[config.mk]
export PLATFORM = ihp-sg13g2
export DESIGN_NAME = wb_rr_arbiter_flat
export DESIGN_NICKNAME = d
export VERILOG_FILES = /design/src/rtl/wb_rr_arbiter_if.sv /design/src/rtl/wb_rr_arbiter.sv /design/src/flat_wrapper.sv
export SDC_FILE = /design/constraint.sdc
export NUM_CORES = 1
export LEC_CHECK = 0
export ABC_AREA = 0
export BUFFER_PORTS_ARGS = -buffer_cell sg13g2_buf_2
export CAP_MARGIN = 20
export CORE_UTILIZATION = 31
export DETAILED_ROUTE_END_ITERATION = 8
export PLACE_DENSITY = 0.8
export SLEW_MARGIN = 20
export SYNTH_ARGS = -nofsm -noshare
export SYNTH_HDL_FRONTEND = slang
export SYNTH_SLANG_ARGS = --single-unit
[constraint.sdc]
create_clock -name wb_clk_i -period 0.9 [get_ports wb_clk_i]
set_input_delay 0.09 -clock wb_clk_i [delete_from_list [all_inputs] [get_ports wb_clk_i]]
set_output_delay 0.09 -clock wb_clk_i [all_outputs]
set_load 0.1 [all_outputs]
[src/rtl/wb_rr_arbiter_if.sv]
// Bus bundle between the requesting masters, the round-robin arbiter and the shared slave.
// Handshake: a beat completes on a cycle where the granted wbm_stb_i and wbs_ack_i are both high.
interface wb_rr_arbiter_if #(
    parameter int NUM_MASTERS    = 2,
    parameter int BUS_DATA_WIDTH = 32,
    parameter int BUS_ADDR_WIDTH = 8,
    parameter int BYTE_EN_WIDTH  = BUS_DATA_WIDTH / 8
);
    logic [NUM_MASTERS-1:0]                wbm_cyc_i;
    logic [NUM_MASTERS-1:0]                wbm_stb_i;
    logic [NUM_MASTERS-1:0]                wbm_we_i;
    logic [NUM_MASTERS*BYTE_EN_WIDTH-1:0]  wbm_sel_i;
    logic [NUM_MASTERS*BUS_ADDR_WIDTH-1:0] wbm_adr_i;
    logic [NUM_MASTERS*BUS_DATA_WIDTH-1:0] wbm_dat_i;
    logic [BUS_DATA_WIDTH-1:0]             wbm_dat_o;
    logic [NUM_MASTERS-1:0]                wbm_ack_o;
    logic [NUM_MASTERS-1:0]                wbm_err_o;

    logic                                  wbs_cyc_o;
    logic                                  wbs_stb_o;
    logic                                  wbs_we_o;
    logic [BYTE_EN_WIDTH-1:0]              wbs_sel_o;
    logic [BUS_ADDR_WIDTH-1:0]             wbs_adr_o;
    logic [BUS_DATA_WIDTH-1:0]             wbs_dat_o;
    logic [BUS_DATA_WIDTH-1:0]             wbs_dat_i;
    logic                                  wbs_ack_i;

    // Arbiter view.
    modport slave (
        input  wbm_cyc_i, wbm_stb_i, wbm_we_i, wbm_sel_i, wbm_adr_i, wbm_dat_i,
        input  wbs_dat_i, wbs_ack_i,
        output wbm_dat_o, wbm_ack_o, wbm_err_o,
        output wbs_cyc_o, wbs_stb_o, wbs_we_o, wbs_sel_o, wbs_adr_o, wbs_dat_o
    );

    // Environment view: masters and slave model around the arbiter.
    modport master (
        output wbm_cyc_i, wbm_stb_i, wbm_we_i, wbm_sel_i, wbm_adr_i, wbm_dat_i,
        output wbs_dat_i, wbs_ack_i,
        input  wbm_dat_o, wbm_ack_o, wbm_err_o,
        input  wbs_cyc_o, wbs_stb_o, wbs_we_o, wbs_sel_o, wbs_adr_o, wbs_dat_o
    );
endinterface

[src/rtl/wb_rr_arbiter.sv]
// Round-robin Wishbone arbiter: one granted master per cyc period, combinational forward
// to the shared slave, and a stall timeout that answers a silent slave with err.
module wb_rr_arbiter #(
    parameter int NUM_MASTERS    = 2,
    parameter int BUS_DATA_WIDTH = 32,
    parameter int BUS_ADDR_WIDTH = 8,
    parameter int BYTE_EN_WIDTH  = BUS_DATA_WIDTH / 8,
    parameter int TIMEOUT        = 16
) (
    input  logic                   wb_clk_i,
    input  logic                   wb_rst_i,
    wb_rr_arbiter_if.slave         bus,
    output logic [NUM_MASTERS-1:0] grant_o
);
    localparam int IDX_W = $clog2(NUM_MASTERS);
    localparam int CNT_W = $clog2(TIMEOUT);

    typedef enum logic {
        ST_IDLE = 1'b0,
        ST_BUSY = 1'b1
    } state_t;

    state_t                  r_state;
    logic [NUM_MASTERS-1:0]  r_grant;
    logic [IDX_W-1:0]        r_last_idx;
    logic [CNT_W-1:0]        r_stall_cnt;

    logic                      w_busy;
    logic                      w_any_req;
    logic [IDX_W-1:0]          w_win_idx;
    logic                      w_sel_cyc;
    logic                      w_sel_stb;
    logic                      w_sel_we;
    logic [BYTE_EN_WIDTH-1:0]  w_sel_sel;
    logic [BUS_ADDR_WIDTH-1:0] w_sel_adr;
    logic [BUS_DATA_WIDTH-1:0] w_sel_dat;
    logic                      w_stall_max;
    logic                      w_ack_hit;
    logic                      w_expire;

    function automatic logic [IDX_W-1:0] rr_idx(input logic [IDX_W-1:0] base, input int off);
        int sum;
        sum = int'(base) + off;
        if (sum >= NUM_MASTERS) sum = sum - NUM_MASTERS;
        return sum[IDX_W-1:0];
    endfunction

    // Scan from the farthest candidate down so the nearest requester after last grant wins.
    always_comb begin
        w_any_req = |bus.wbm_cyc_i;
        w_win_idx = r_last_idx;
        for (int i = NUM_MASTERS; i >= 1; i--) begin
            if (bus.wbm_cyc_i[rr_idx(r_last_idx, i)]) w_win_idx = rr_idx(r_last_idx, i);
        end
    end

    // r_last_idx doubles as the current owner while BUSY.
    always_comb begin
        w_sel_cyc = bus.wbm_cyc_i[r_last_idx];
        w_sel_stb = bus.wbm_stb_i[r_last_idx];
        w_sel_we  = bus.wbm_we_i[r_last_idx];
        w_sel_sel = bus.wbm_sel_i[int'(r_last_idx)*BYTE_EN_WIDTH +: BYTE_EN_WIDTH];
        w_sel_adr = bus.wbm_adr_i[int'(r_last_idx)*BUS_ADDR_WIDTH +: BUS_ADDR_WIDTH];
        w_sel_dat = bus.wbm_dat_i[int'(r_last_idx)*BUS_DATA_WIDTH +: BUS_DATA_WIDTH];
    end

    assign w_busy      = (r_state == ST_BUSY);
    assign w_stall_max = (r_stall_cnt == CNT_W'(TIMEOUT - 1));
    // A reset cycle never completes or errors a beat.
    assign w_ack_hit   = w_busy & w_sel_stb & bus.wbs_ack_i & ~wb_rst_i;
    assign w_expire    = w_busy & w_sel_stb & ~bus.wbs_ack_i & w_stall_max & ~wb_rst_i;

    assign bus.wbs_cyc_o = w_busy & w_sel_cyc;
    assign bus.wbs_stb_o = w_busy & w_sel_stb;
    assign bus.wbs_we_o  = w_busy & w_sel_we;
    assign bus.wbs_sel_o = w_busy ? w_sel_sel : '0;
    assign bus.wbs_adr_o = w_busy ? w_sel_adr : '0;
    assign bus.wbs_dat_o = w_busy ? w_sel_dat : '0;

    assign bus.wbm_dat_o = bus.wbs_dat_i;
    assign bus.wbm_ack_o = w_ack_hit ? r_grant : '0;
    assign bus.wbm_err_o = w_expire  ? r_grant : '0;
    assign grant_o       = r_grant;

    always_ff @(posedge wb_clk_i) begin
        if (wb_rst_i) begin
            r_state     <= ST_IDLE;
            r_grant     <= '0;
            r_last_idx  <= IDX_W'(NUM_MASTERS - 1);
            r_stall_cnt <= '0;
        end else begin
            case (r_state)
                ST_IDLE: begin
                    r_stall_cnt <= '0;
                    if (w_any_req) begin
                        r_state    <= ST_BUSY;
                        r_last_idx <= w_win_idx;
                        r_grant    <= {{(NUM_MASTERS-1){1'b0}}, 1'b1} << w_win_idx;
                    end
                end
                ST_BUSY: begin
                    if (!w_sel_cyc) begin
                        // Releasing to IDLE enforces the dead cycle before any re-grant.
                        r_state     <= ST_IDLE;
                        r_grant     <= '0;
                        r_stall_cnt <= '0;
                    end else if (w_sel_stb && !bus.wbs_ack_i) begin
                        r_stall_cnt <= w_stall_max ? '0 : r_stall_cnt + 1'b1;
                    end else begin
                        r_stall_cnt <= '0;
                    end
                end
                default: begin
                    r_state     <= ST_IDLE;
                    r_grant     <= '0;
                    r_stall_cnt <= '0;
                end
            endcase
        end
    end
endmodule

[src/flat_wrapper.sv]
// flat-port wrapper written by rule: the top's interface ports become plain ports
module wb_rr_arbiter_flat 
#(
    parameter int NUM_MASTERS    = 2,
    parameter int BUS_DATA_WIDTH = 32,
    parameter int BUS_ADDR_WIDTH = 8,
    parameter int BYTE_EN_WIDTH  = BUS_DATA_WIDTH / 8,
    parameter int TIMEOUT        = 16
)
  (wb_clk_i, wb_rst_i, grant_o, bus_wbm_cyc_i, bus_wbm_stb_i, bus_wbm_we_i, bus_wbm_sel_i, bus_wbm_adr_i, bus_wbm_dat_i, bus_wbs_dat_i, bus_wbs_ack_i, bus_wbm_dat_o, bus_wbm_ack_o, bus_wbm_err_o, bus_wbs_cyc_o, bus_wbs_stb_o, bus_wbs_we_o, bus_wbs_sel_o, bus_wbs_adr_o, bus_wbs_dat_o);
  wb_rr_arbiter_if #(.NUM_MASTERS(NUM_MASTERS), .BUS_DATA_WIDTH(BUS_DATA_WIDTH), .BUS_ADDR_WIDTH(BUS_ADDR_WIDTH), .BYTE_EN_WIDTH(BYTE_EN_WIDTH)) bus_i ();
  input  logic wb_clk_i;
  input  logic wb_rst_i;
  output logic [NUM_MASTERS-1:0] grant_o;
  input wire logic [$bits(bus_i.wbm_cyc_i)-1:0] bus_wbm_cyc_i;
  input wire logic [$bits(bus_i.wbm_stb_i)-1:0] bus_wbm_stb_i;
  input wire logic [$bits(bus_i.wbm_we_i)-1:0] bus_wbm_we_i;
  input wire logic [$bits(bus_i.wbm_sel_i)-1:0] bus_wbm_sel_i;
  input wire logic [$bits(bus_i.wbm_adr_i)-1:0] bus_wbm_adr_i;
  input wire logic [$bits(bus_i.wbm_dat_i)-1:0] bus_wbm_dat_i;
  input wire logic [$bits(bus_i.wbs_dat_i)-1:0] bus_wbs_dat_i;
  input wire logic [$bits(bus_i.wbs_ack_i)-1:0] bus_wbs_ack_i;
  output wire logic [$bits(bus_i.wbm_dat_o)-1:0] bus_wbm_dat_o;
  output wire logic [$bits(bus_i.wbm_ack_o)-1:0] bus_wbm_ack_o;
  output wire logic [$bits(bus_i.wbm_err_o)-1:0] bus_wbm_err_o;
  output wire logic [$bits(bus_i.wbs_cyc_o)-1:0] bus_wbs_cyc_o;
  output wire logic [$bits(bus_i.wbs_stb_o)-1:0] bus_wbs_stb_o;
  output wire logic [$bits(bus_i.wbs_we_o)-1:0] bus_wbs_we_o;
  output wire logic [$bits(bus_i.wbs_sel_o)-1:0] bus_wbs_sel_o;
  output wire logic [$bits(bus_i.wbs_adr_o)-1:0] bus_wbs_adr_o;
  output wire logic [$bits(bus_i.wbs_dat_o)-1:0] bus_wbs_dat_o;
  assign bus_i.wbm_cyc_i = bus_wbm_cyc_i;
  assign bus_i.wbm_stb_i = bus_wbm_stb_i;
  assign bus_i.wbm_we_i = bus_wbm_we_i;
  assign bus_i.wbm_sel_i = bus_wbm_sel_i;
  assign bus_i.wbm_adr_i = bus_wbm_adr_i;
  assign bus_i.wbm_dat_i = bus_wbm_dat_i;
  assign bus_i.wbs_dat_i = bus_wbs_dat_i;
  assign bus_i.wbs_ack_i = bus_wbs_ack_i;
  assign bus_wbm_dat_o = bus_i.wbm_dat_o;
  assign bus_wbm_ack_o = bus_i.wbm_ack_o;
  assign bus_wbm_err_o = bus_i.wbm_err_o;
  assign bus_wbs_cyc_o = bus_i.wbs_cyc_o;
  assign bus_wbs_stb_o = bus_i.wbs_stb_o;
  assign bus_wbs_we_o = bus_i.wbs_we_o;
  assign bus_wbs_sel_o = bus_i.wbs_sel_o;
  assign bus_wbs_adr_o = bus_i.wbs_adr_o;
  assign bus_wbs_dat_o = bus_i.wbs_dat_o;
  wb_rr_arbiter #(.NUM_MASTERS(NUM_MASTERS), .BUS_DATA_WIDTH(BUS_DATA_WIDTH), .BUS_ADDR_WIDTH(BUS_ADDR_WIDTH), .BYTE_EN_WIDTH(BYTE_EN_WIDTH), .TIMEOUT(TIMEOUT)) u_core (.wb_clk_i(wb_clk_i), .wb_rst_i(wb_rst_i), .bus(bus_i), .grant_o(grant_o));
endmodule
==> flow_metrics.tcl, run 1 <==
set metrics [dict create \
    drt_iter0_markers 61 \
    seqCellArea_sq_um 399 \
    power-per-cell-area_nw_per_um2 432 \
    synth_area_per_cell_sq_um 13.0 \
    slowest_delay_ns 0.21 \
    tritoncts "done" \
    metal3_usage_pct 13.8 \
    grt_pass1_wl_mm 16.9 \
    start_kind "flip-flop" \
    synth_comb_area_leader "multiplexers" \
    max_cap_violations 0 \
    synth.mux.area_fraction_pct 36.4 \
    die_width_um 123 \
    port_buffers 149 \
    synth-seq-cells 8 \
    vias_per_cell 5.50 \
    metal4_usage_pct 0.737 \
    holdCritPathClass "in2reg" \
    hold_violations 0 \
    synth_xor_area_share_pct 1.82 \
    rows 22 \
    outcome "finished with violations" \
    end_kind "output port" \
    clock-sinks 8 \
    cts_buffers 3 \
    crit_buf_inv 1 \
    fillCellCount 231 \
    cts_max_path_buffers 2 \
    period_share_pct 120 \
    multiInputGateArea_sq_um 1760 \
    well_tap_count 0 \
    grt_max_degree 9 \
    violations "setup timing" \
    h-tree-depth 1 \
    synth_compound_area_share_pct 3.41 \
    drv_fanout 0 \
    whs_ns 0.111 \
    slew_violations 0 \
    grt_pass1_vias 1934 \
    crit_type "reg2out" \
    grt_use_metal2_pct 28.9 \
    stdcell_area_sq_um 6110 \
    hold_buffers 0 \
    crit_arrival_ns 0.99 \
    skew_ns 0.00120 \
    seq_area_frac_synth_pct 16.4 \
    yosys.area_share.simple_pct 26.5 \
    core_area_sq_um 7260 \
    fin_ws_ns -0.182 \
    cpMaxStageDelayCell "dfrbpq_2" \
    syn_area_sq_um 2390 \
    peakVddDrop_v 0.00395 \
    synth_cell_type_count 25 \
    critPathTopFamily "simple AND/OR/NAND/NOR gates" \
    post_route_cells_drive_above_1_share_pct 71.5 \
    slew_headroom_pct 91.4 \
    die_area_sq_um 15100 \
    power.total_mw 2.64 \
    dpl-instance-area_sq_um 5730 \
    gp_congestion 0.605 \
    crit_chain "mux2_1 > nand2_2 > nor4_2 > and2_2 > buf_16" \
    synthCells 184 \
    worstPathMaxFanout 4 \
    area_growth_pct 155 \
    wire_per_inst_um 35.5 \
    setup_violations 56 \
    pin_count 214 \
    vias 1831 \
    fmax_mhz 924 \
    track_usage_pct 10.3 \
    busiest_layer "Metal2" \
    min_period_ns 1.08 \
    antenna_found_initial 0 \
    first_pass_iters 4 \
    grt_overflow 0 \
    hpwlAfterDp_mm 9.68 \
    final_cell_mix "buf_2 (104), buf_16 (56), mux2_1 (48)" \
    cts_root_buffer "buf_4" \
    final_common_cell "buf_2" \
    final_nets 463 \
    drtAntennaViolNets 0 \
    worst_pin_slew_ns 0.216 \
    rsz0062_at_grt "true" \
    start_util_pct 32.9 \
    finalCoreUtilization_pct 84.0 \
    yosysWarningCount 1 \
    dieHeight_um 123 \
    antenna_cells 0 \
    insertion_delay_ns 0.16 \
    drc_errors 0 \
    routed_wl_mm 11.8 \
    cp.required_ns 0.81 \
    cts.clk_slew.worst_paths_ns 0.04 \
    leakage_nw 188 \
]
-- worst reg2reg max path, stage delays in order, from the launching register on --
cell and delay [ns]:
dfrbpq_2 0.21, mux2_1 0.15, nand2_2 0.09, buf_1 0.09
or4_1 0.28, nor2_1 0.07
-- timing repair --
| action | CTS | global route |
|---|---|---|
| gates resized for setup | 28 | 6 |
| endpoints found under the hold margin | 0 | 0 |
| gates cloned | 0 | 0 |
| endpoints found under the setup margin | 51 | 59 |
| setup buffers | 6 | 1 |
| pin swaps | 14 | 3 |
-- through the flow --
step	setup WS, ns	instances	setup TNS (ns)
after floorplan	-0.0521	191	-0.108
after CTS	-0.166	335	-6.69
after detailed placement	-0.0297	325	-0.287
after global placement	-0.00106	325	-0.00106
after global routing	-0.251	333	-10.11
final	-0.182	333	-7.66
-- state kept, by name, summed over array words and instances, names as in the netlist --
signal / flops
u_core.r_state: 1
u_core.grant_o: 2
u_core.r_last_idx: 1
u_core.r_stall_cnt: 4
-- cell usage after synthesis --
| cell | count | area [sq um] |
|---|---|---|
| tiehi | 1 | 7.26 |
| mux2_1 | 48 | 871 |
| nand2_1 | 1 | 7.26 |
| buf_1 | 39 | 283 |
| buf_2 | 3 | 27.2 |
| or4_1 | 1 | 14.5 |
| buf_8 | 1 | 23.6 |
| dfrbpq_1 | 8 | 392 |
| o21ai_1 | 2 | 18.1 |
| nand2_2 | 1 | 10.9 |
| nor2_1 | 7 | 50.8 |
| buf_4 | 1 | 14.5 |
| nor2b_1 | 2 | 18.1 |
| inv_1 | 3 | 16.3 |
| nand2b_1 | 2 | 18.1 |
| nor4_1 | 1 | 10.9 |
| and2_1 | 47 | 426 |
| nand3_1 | 3 | 27.2 |
| a22oi_1 | 2 | 21.7 |
| xor2_1 | 2 | 29.0 |
| and3_1 | 3 | 38.1 |
| a221oi_1 | 1 | 14.5 |
| a21oi_1 | 3 | 27.2 |
| xnor2_1 | 1 | 14.5 |
| nand4_1 | 1 | 10.9 |
-- layer usage --
layer,vias up,wire [um]
Metal1,883,-
Metal2,907,7010
Metal3,41,4560
Metal4,0,255
Metal5,-,0
-- final timing paths --
path | startpoint | end | slack [ns] | depth (start not counted)
setup / recovery | u_core.r_last_idx$_SDFFE_PP1P_ | bus_wbm_err_o[0] | -0.18 | 5
setup reg to reg | u_core.r_last_idx$_SDFFE_PP1P_ | u_core.r_stall_cnt[1]$_SDFF_PP0_ | -0.12 | 5
hold / removal | wb_rst_i | u_core.grant_o[1]$_SDFFE_PP0P_ | 0.11 | 2
hold reg to reg | u_core.grant_o[1]$_SDFFE_PP0P_ | u_core.grant_o[1]$_SDFFE_PP0P_ | 0.34 | 2
-- cells by family (layout without fill, tap and decap cells) --
family,after synthesis,count (layout)
simple gates,69,69
mux,48,48
buf+inv,47,189
compound gates,8,8
flops,8,8
xor+xnor,3,3
other cells,1,8
-- power by group --
group	internal, mW	switching [mW]	total [mW]
registers	0.499	0.0130	0.512
logic	1.01	0.901	1.91
clock network	0.134	0.0844	0.219
total	1.64	0.998	2.64
-- layout make-up --
class	instances	area share (%)
Inverter	3	0.297
Multi-Input combinational cell	128	28.8
Tie cell	8	0.951
Clock buffer	4	0.832
Timing Repair Buffer	182	62.6
Sequential cell	8	6.54
Note: power is estimated with default switching activity, not from simulation.
==> run 2, diff against run 1 <==
- CELL_PAD_IN_SITES_DETAIL_PLACEMENT: unset -> 1
- CELL_PAD_IN_SITES_GLOBAL_PLACEMENT: unset -> 1
- CORE_UTILIZATION: 31 -> 19
- PLACE_DENSITY: 0.8 -> unset
- PLACE_DENSITY_LB_ADDON: unset -> 0.1
==> flow_metrics.tcl, run 2 (same netlist as run 1, synthesis figures left out) <==
set metrics [dict create \
    rsz0062_at_grt "true" \
    instances_no_fill 333 \
    peakVddDrop_v 0.00454 \
    cts.clk_slew.worst_paths_ns 0.04 \
    worstPathMaxFanout 8 \
    core_area_sq_um 12300 \
    antenna_found_initial 0 \
    wire_per_inst_um 31.5 \
    fmax_mhz 926 \
    worst_pin_slew_ns 0.217 \
    metal2Wirelength_mm 5.04 \
    gp_congestion 0.502 \
    largest_register_ffs 4 \
    routed_wl_mm 10.5 \
    period_share_pct 120 \
    skew_ns 0.000551 \
    cts_max_path_buffers 2 \
    final_nets 463 \
    antenna_cells 0 \
    whs_ns 0.108 \
    outcome "finished with violations" \
    max_cap_violations 0 \
    min_period_ns 1.08 \
    end_kind "output port" \
    violations "setup timing" \
    drtAntennaViolNets 0 \
    top_register "u_core.r_stall_cnt" \
    grt_max_degree 9 \
    vias 1682 \
    insertion_delay_ns 0.17 \
    first_pass_iters 4 \
    hpwlAfterDp_mm 9.29 \
    drc_errors 0 \
    start_util_pct 19.5 \
    dieHeight_um 147 \
    setup_violations 57 \
    post_route_cells_drive_above_1_share_pct 70.3 \
    grt_pass1_wl_mm 14.8 \
    grt_overflow 0 \
    crit_arrival_ns 0.99 \
    slew_headroom_pct 91.4 \
    die_area_sq_um 21700 \
    vias_per_cell 5.05 \
    wl_metal3_mm 5.35 \
    track_usage_pct 6.27 \
    stdcell_area_sq_um 6040 \
    dpl-instance-area_sq_um 5660 \
    power.total_mw 2.58 \
    hold_depth 2 \
    metal4WireLength_um 93 \
    power-per-cell-area_nw_per_um2 427 \
    area_growth_pct 152 \
    crit_type "reg2out" \
    rows 29 \
    placed_cells 319 \
    leakage_nw 460 \
    holdCritPathClass "in2reg" \
    final_cell_mix "buf_2 (104), buf_16 (56), mux2_1 (48)" \
    cts_root_buffer "buf_4" \
    rr_worst_depth 6 \
    tritoncts "done" \
    slew_violations 0 \
    die_width_um 147 \
    final_common_cell "buf_2" \
    clock-sinks 8 \
    drt_iter0_markers 25 \
    grt_pass1_vias 1835 \
    cp.required_ns 0.81 \
    pin_count 214 \
    drv_fanout 0 \
    start_kind "flip-flop" \
    setup_tns_ns -7.95 \
    h-tree-depth 1 \
    well_tap_count 0 \
    port_buffers 149 \
    hold_violations 0 \
    cts_buffers 3 \
    fin_ws_ns -0.180 \
    hold_buffers 0 \
]
-- run 2: cell count changes in the layout (fill, tap and decap cells not counted) --
cell,previous run,this run
buf_4,3,7
nor2_1,2,5
nor2_2,5,2
buf_1,12,13
buf_8,11,6
-- run 2: timing repair --
item / 4_1_cts / 5_1_grt
setup buffers: 9 / 3
gates resized for setup: 11 / 17
hold endpoints to repair: 0 / 0
pin swaps: 8 / 4
setup endpoints to repair: 55 / 59
-- run 2: worst paths after layout --
kind	start	end	slack (ns)
worst max register to register	u_core.r_last_idx$_SDFFE_PP1P_	u_core.r_stall_cnt[2]$_SDFF_PP0_	-0.12
worst min register to register	u_core.grant_o[1]$_SDFFE_PP0P_	u_core.grant_o[1]$_SDFFE_PP0P_	0.33
worst max-delay path	u_core.r_last_idx$_SDFFE_PP1P_	bus_wbs_adr_o[4]	-0.18
worst min-delay path	wb_rst_i	u_core.grant_o[0]$_SDFFE_PP0P_	0.11
-- run 2: layout make-up --
class / count / area (sq um)
fill: 799 / 6220
inverter: 3 / 18.1
tie: 8 / 58.1
timing repair buffer: 182 / 3770
clock buffer: 4 / 50.8
sequential: 8 / 399
multi-input combinational: 128 / 1750
-- run 2: layer usage --
layer | part of all wire [%] | global-route usage (%) | up-vias
Metal1 | - | - | 878
Metal2 | 48 | 13.5 | 776
Metal3 | 51 | 11.5 | 28
Metal4 | 0.89 | 0.213 | 0
Metal5 | 0 | 0 | -
-- run 2: through the flow --
stage / util (%) / setup WS (ns)
final: 49.3 / -0.180
after global routing: 49.3 / -0.245
after CTS: 48.0 / -0.188
after detailed placement: 46.1 / -0.0645
after global placement: 46.1 / -0.0417
after floorplan: - / -0.0521
-- run 2: power breakdown --
part | total [mW] | switching (mW) | internal, mW
combinational | 1.85 | 0.860 | 0.987
clock | 0.223 | 0.0886 | 0.134
sequential | 0.510 | 0.0116 | 0.499
total | 2.58 | 0.960 | 1.62
-- run 2: worst max-delay path, cell delays in order (launching register included) --
cell and delay, ns:
dfrbpq_2 0.21, buf_2 0.09, buf_8 0.08, buf_16 0.08, mux2_1 0.16, and2_2 0.11, buf_16 0.09
==> run 3, diff against run 2 <==
--- a/config.mk
+++ b/config.mk
@@ -14,2 +14,3 @@
 export DETAILED_ROUTE_END_ITERATION = 8
+export MAX_ROUTING_LAYER = Metal4
 export PLACE_DENSITY_LB_ADDON = 0.1
--- a/constraint.sdc
+++ b/constraint.sdc
@@ -3,2 +3,2 @@
 set_output_delay 0.09 -clock wb_clk_i [all_outputs]
-set_load 0.1 [all_outputs]
+set_load 0.02 [all_outputs]
==> flow_metrics.tcl, run 3 (same netlist as run 1, synthesis figures left out) <==
set metrics [dict create \
    outcome "finished with violations" \
    violations "setup timing" \
    metal2Wirelength_mm 4.91 \
    grt_pass1_vias 1784 \
    hold_violations 0 \
    pwr-share-clk_pct 12.7 \
    tritoncts "done" \
    fmax_mhz 950 \
    whs_ns 0.111 \
    leakage_nw 500 \
    slew_headroom_pct 94.1 \
    timing.rr.start "u_core.r_last_idx$_SDFFE_PP1P_" \
    vias 1648 \
    endpoint "bus_wbs_dat_o[25]" \
    hpwlAfterDp_mm 8.54 \
    h-tree-depth 1 \
    metal4WireLength_um 23 \
    antenna_found_initial 0 \
    slew_violations 0 \
    switching_share_pct 27.3 \
    crit_type "reg2out" \
    p_int_mw 1.23 \
    drc_errors 0 \
    area_growth_pct 87.9 \
    holdCritPathClass "in2reg" \
    r2r-end "u_core.r_stall_cnt[1]$_SDFF_PP0_" \
    final_nets 462 \
    crit_arrival_ns 0.96 \
    grt_pass1_wl_mm 13.3 \
    rr_worst_depth 6 \
    power-per-cell-area_nw_per_um2 377 \
    post_route_cells_drive_above_1_share_pct 54.7 \
    cts_max_path_buffers 2 \
    grt_overflow 0 \
    track_usage_pct 7.64 \
    clock-sinks 8 \
    wl_metal3_mm 4.83 \
    rsz0062_at_grt "true" \
    drtAntennaViolNets 0 \
    start_kind "flip-flop" \
    period_share_pct 117 \
    routed_wl_mm 9.77 \
    fin_ws_ns -0.153 \
    pre_cts_ws_ns -0.0748 \
    port_buffers 149 \
    cts_root_buffer "buf_4" \
    switchingPower_mw 0.463 \
    die_area_sq_um 21700 \
    min_period_ns 1.05 \
    pwr-share-seq_pct 29.9 \
    rows 29 \
    drt_iter0_markers 47 \
    peakVddDrop_v 0.00432 \
    skew_ns 0.00456 \
    largest_register_ffs 4 \
    fillCellCount 917 \
    dieHeight_um 147 \
    r2r_slack_ns -0.04 \
    core_area_sq_um 12300 \
    drv_fanout 0 \
    vias_per_cell 4.98 \
    cts.clk_slew.worst_paths_ns 0.04 \
    worst_pin_slew_ns 0.147 \
    insertion_delay_ns 0.17 \
    grt_max_degree 9 \
    final_cell_mix "buf_2 (126), mux2_1 (48), and2_1 (46)" \
    gp_congestion 0.669 \
    end_kind "output port" \
    pwr-share-comb_pct 57.3 \
    antenna_cells 0 \
    startpoint "u_core.r_last_idx$_SDFFE_PP1P_" \
    final_common_cell "buf_2" \
    die_width_um 147 \
    worstPathMaxFanout 8 \
    well_tap_count 0 \
    first_pass_iters 4 \
    wire_per_inst_um 29.5 \
    start_util_pct 19.5 \
    cp.required_ns 0.81 \
    max_cap_violations 0 \
    setup_violations 54 \
    cts_buffers 3 \
    top_register "u_core.r_stall_cnt" \
    pin_count 214 \
    power.total_mw 1.70 \
]
[run 3: cell count changes in the layout (fill, tap and decap cells not counted), sizes merged]
cell  before  now
buf      186  184
[run 3: metrics by stage]
stage	area [sq um]	setup TNS (ns)	util, %	std cells
after global routing	4500	-9.39	36.7	331
after floorplan	2440	0	-	191
final	4500	-6.26	36.7	331
after detailed placement	3770	-2.20	30.7	323
after CTS	4040	-5.63	33.0	329
after global placement	3770	-1.25	30.7	323
[run 3: area by class of cell]
class                           instances  area [sq um]  share of cell area (%)
Timing Repair Buffer                  181          2320                    51.5
Multi-Input combinational cell        128          1670                    37.0
Sequential cell                         8           396                    8.79
Tie cell                                8          58.1                    1.29
Clock buffer                            3          43.5                   0.968
Inverter                                3          18.1                   0.403
[run 3: worst min path at each step]
stage	start	depth (start not counted)	end
CTS	wb_rst_i	2	u_core.grant_o[0]$_SDFFE_PP0P_
global placement	bus_wbs_dat_i[11]	0	bus_wbm_dat_o[11]
floorplan	wb_rst_i	1	u_core.grant_o[0]$_SDFFE_PP0P_
detailed placement	bus_wbs_dat_i[11]	0	bus_wbm_dat_o[11]
finish	wb_rst_i	2	u_core.grant_o[0]$_SDFFE_PP0P_
global route	wb_rst_i	2	u_core.grant_o[0]$_SDFFE_PP0P_
[run 3: what timing repair did]
| action | in CTS | in global routing |
|---|---|---|
| resized for setup | 23 | 33 |
| hold buffers | 0 | 0 |
| endpoints found under the setup margin | 53 | 57 |
| setup buffers | 5 | 4 |
| pin swaps | 5 | 12 |
[run 3: critical path: stages, from the launching register on]
cell and delay (ns):
dfrbpq_2 0.21, buf_8 0.08, buf_16 0.08, buf_16 0.08, mux2_1 0.16, and2_1 0.08, buf_2 0.10
[run 3: routing by layer]
layer | vias up | part of all wire (%) | track usage, %
Metal1 | 873 | - | -
Metal2 | 765 | 50 | 12.2
Metal3 | 10 | 49 | 9.95
Metal4 | 0 | 0.24 | 0.106
Metal5 | - | 0 | -
[run 3: power by group through the flow]
stage / Sequential, mW / Clock, mW / Combinational, mW
4_1_cts: 0.509 / 0.220 / 0.837
3_5_place_dp: 0.511 / 0 / 0.767
3_3_place_gp: 0.510 / 0 / 0.768
6_report: 0.508 / 0.216 / 0.973
5_1_grt: 0.510 / 0.237 / 1.04
2_1_floorplan: 0.509 / 0 / 0.477
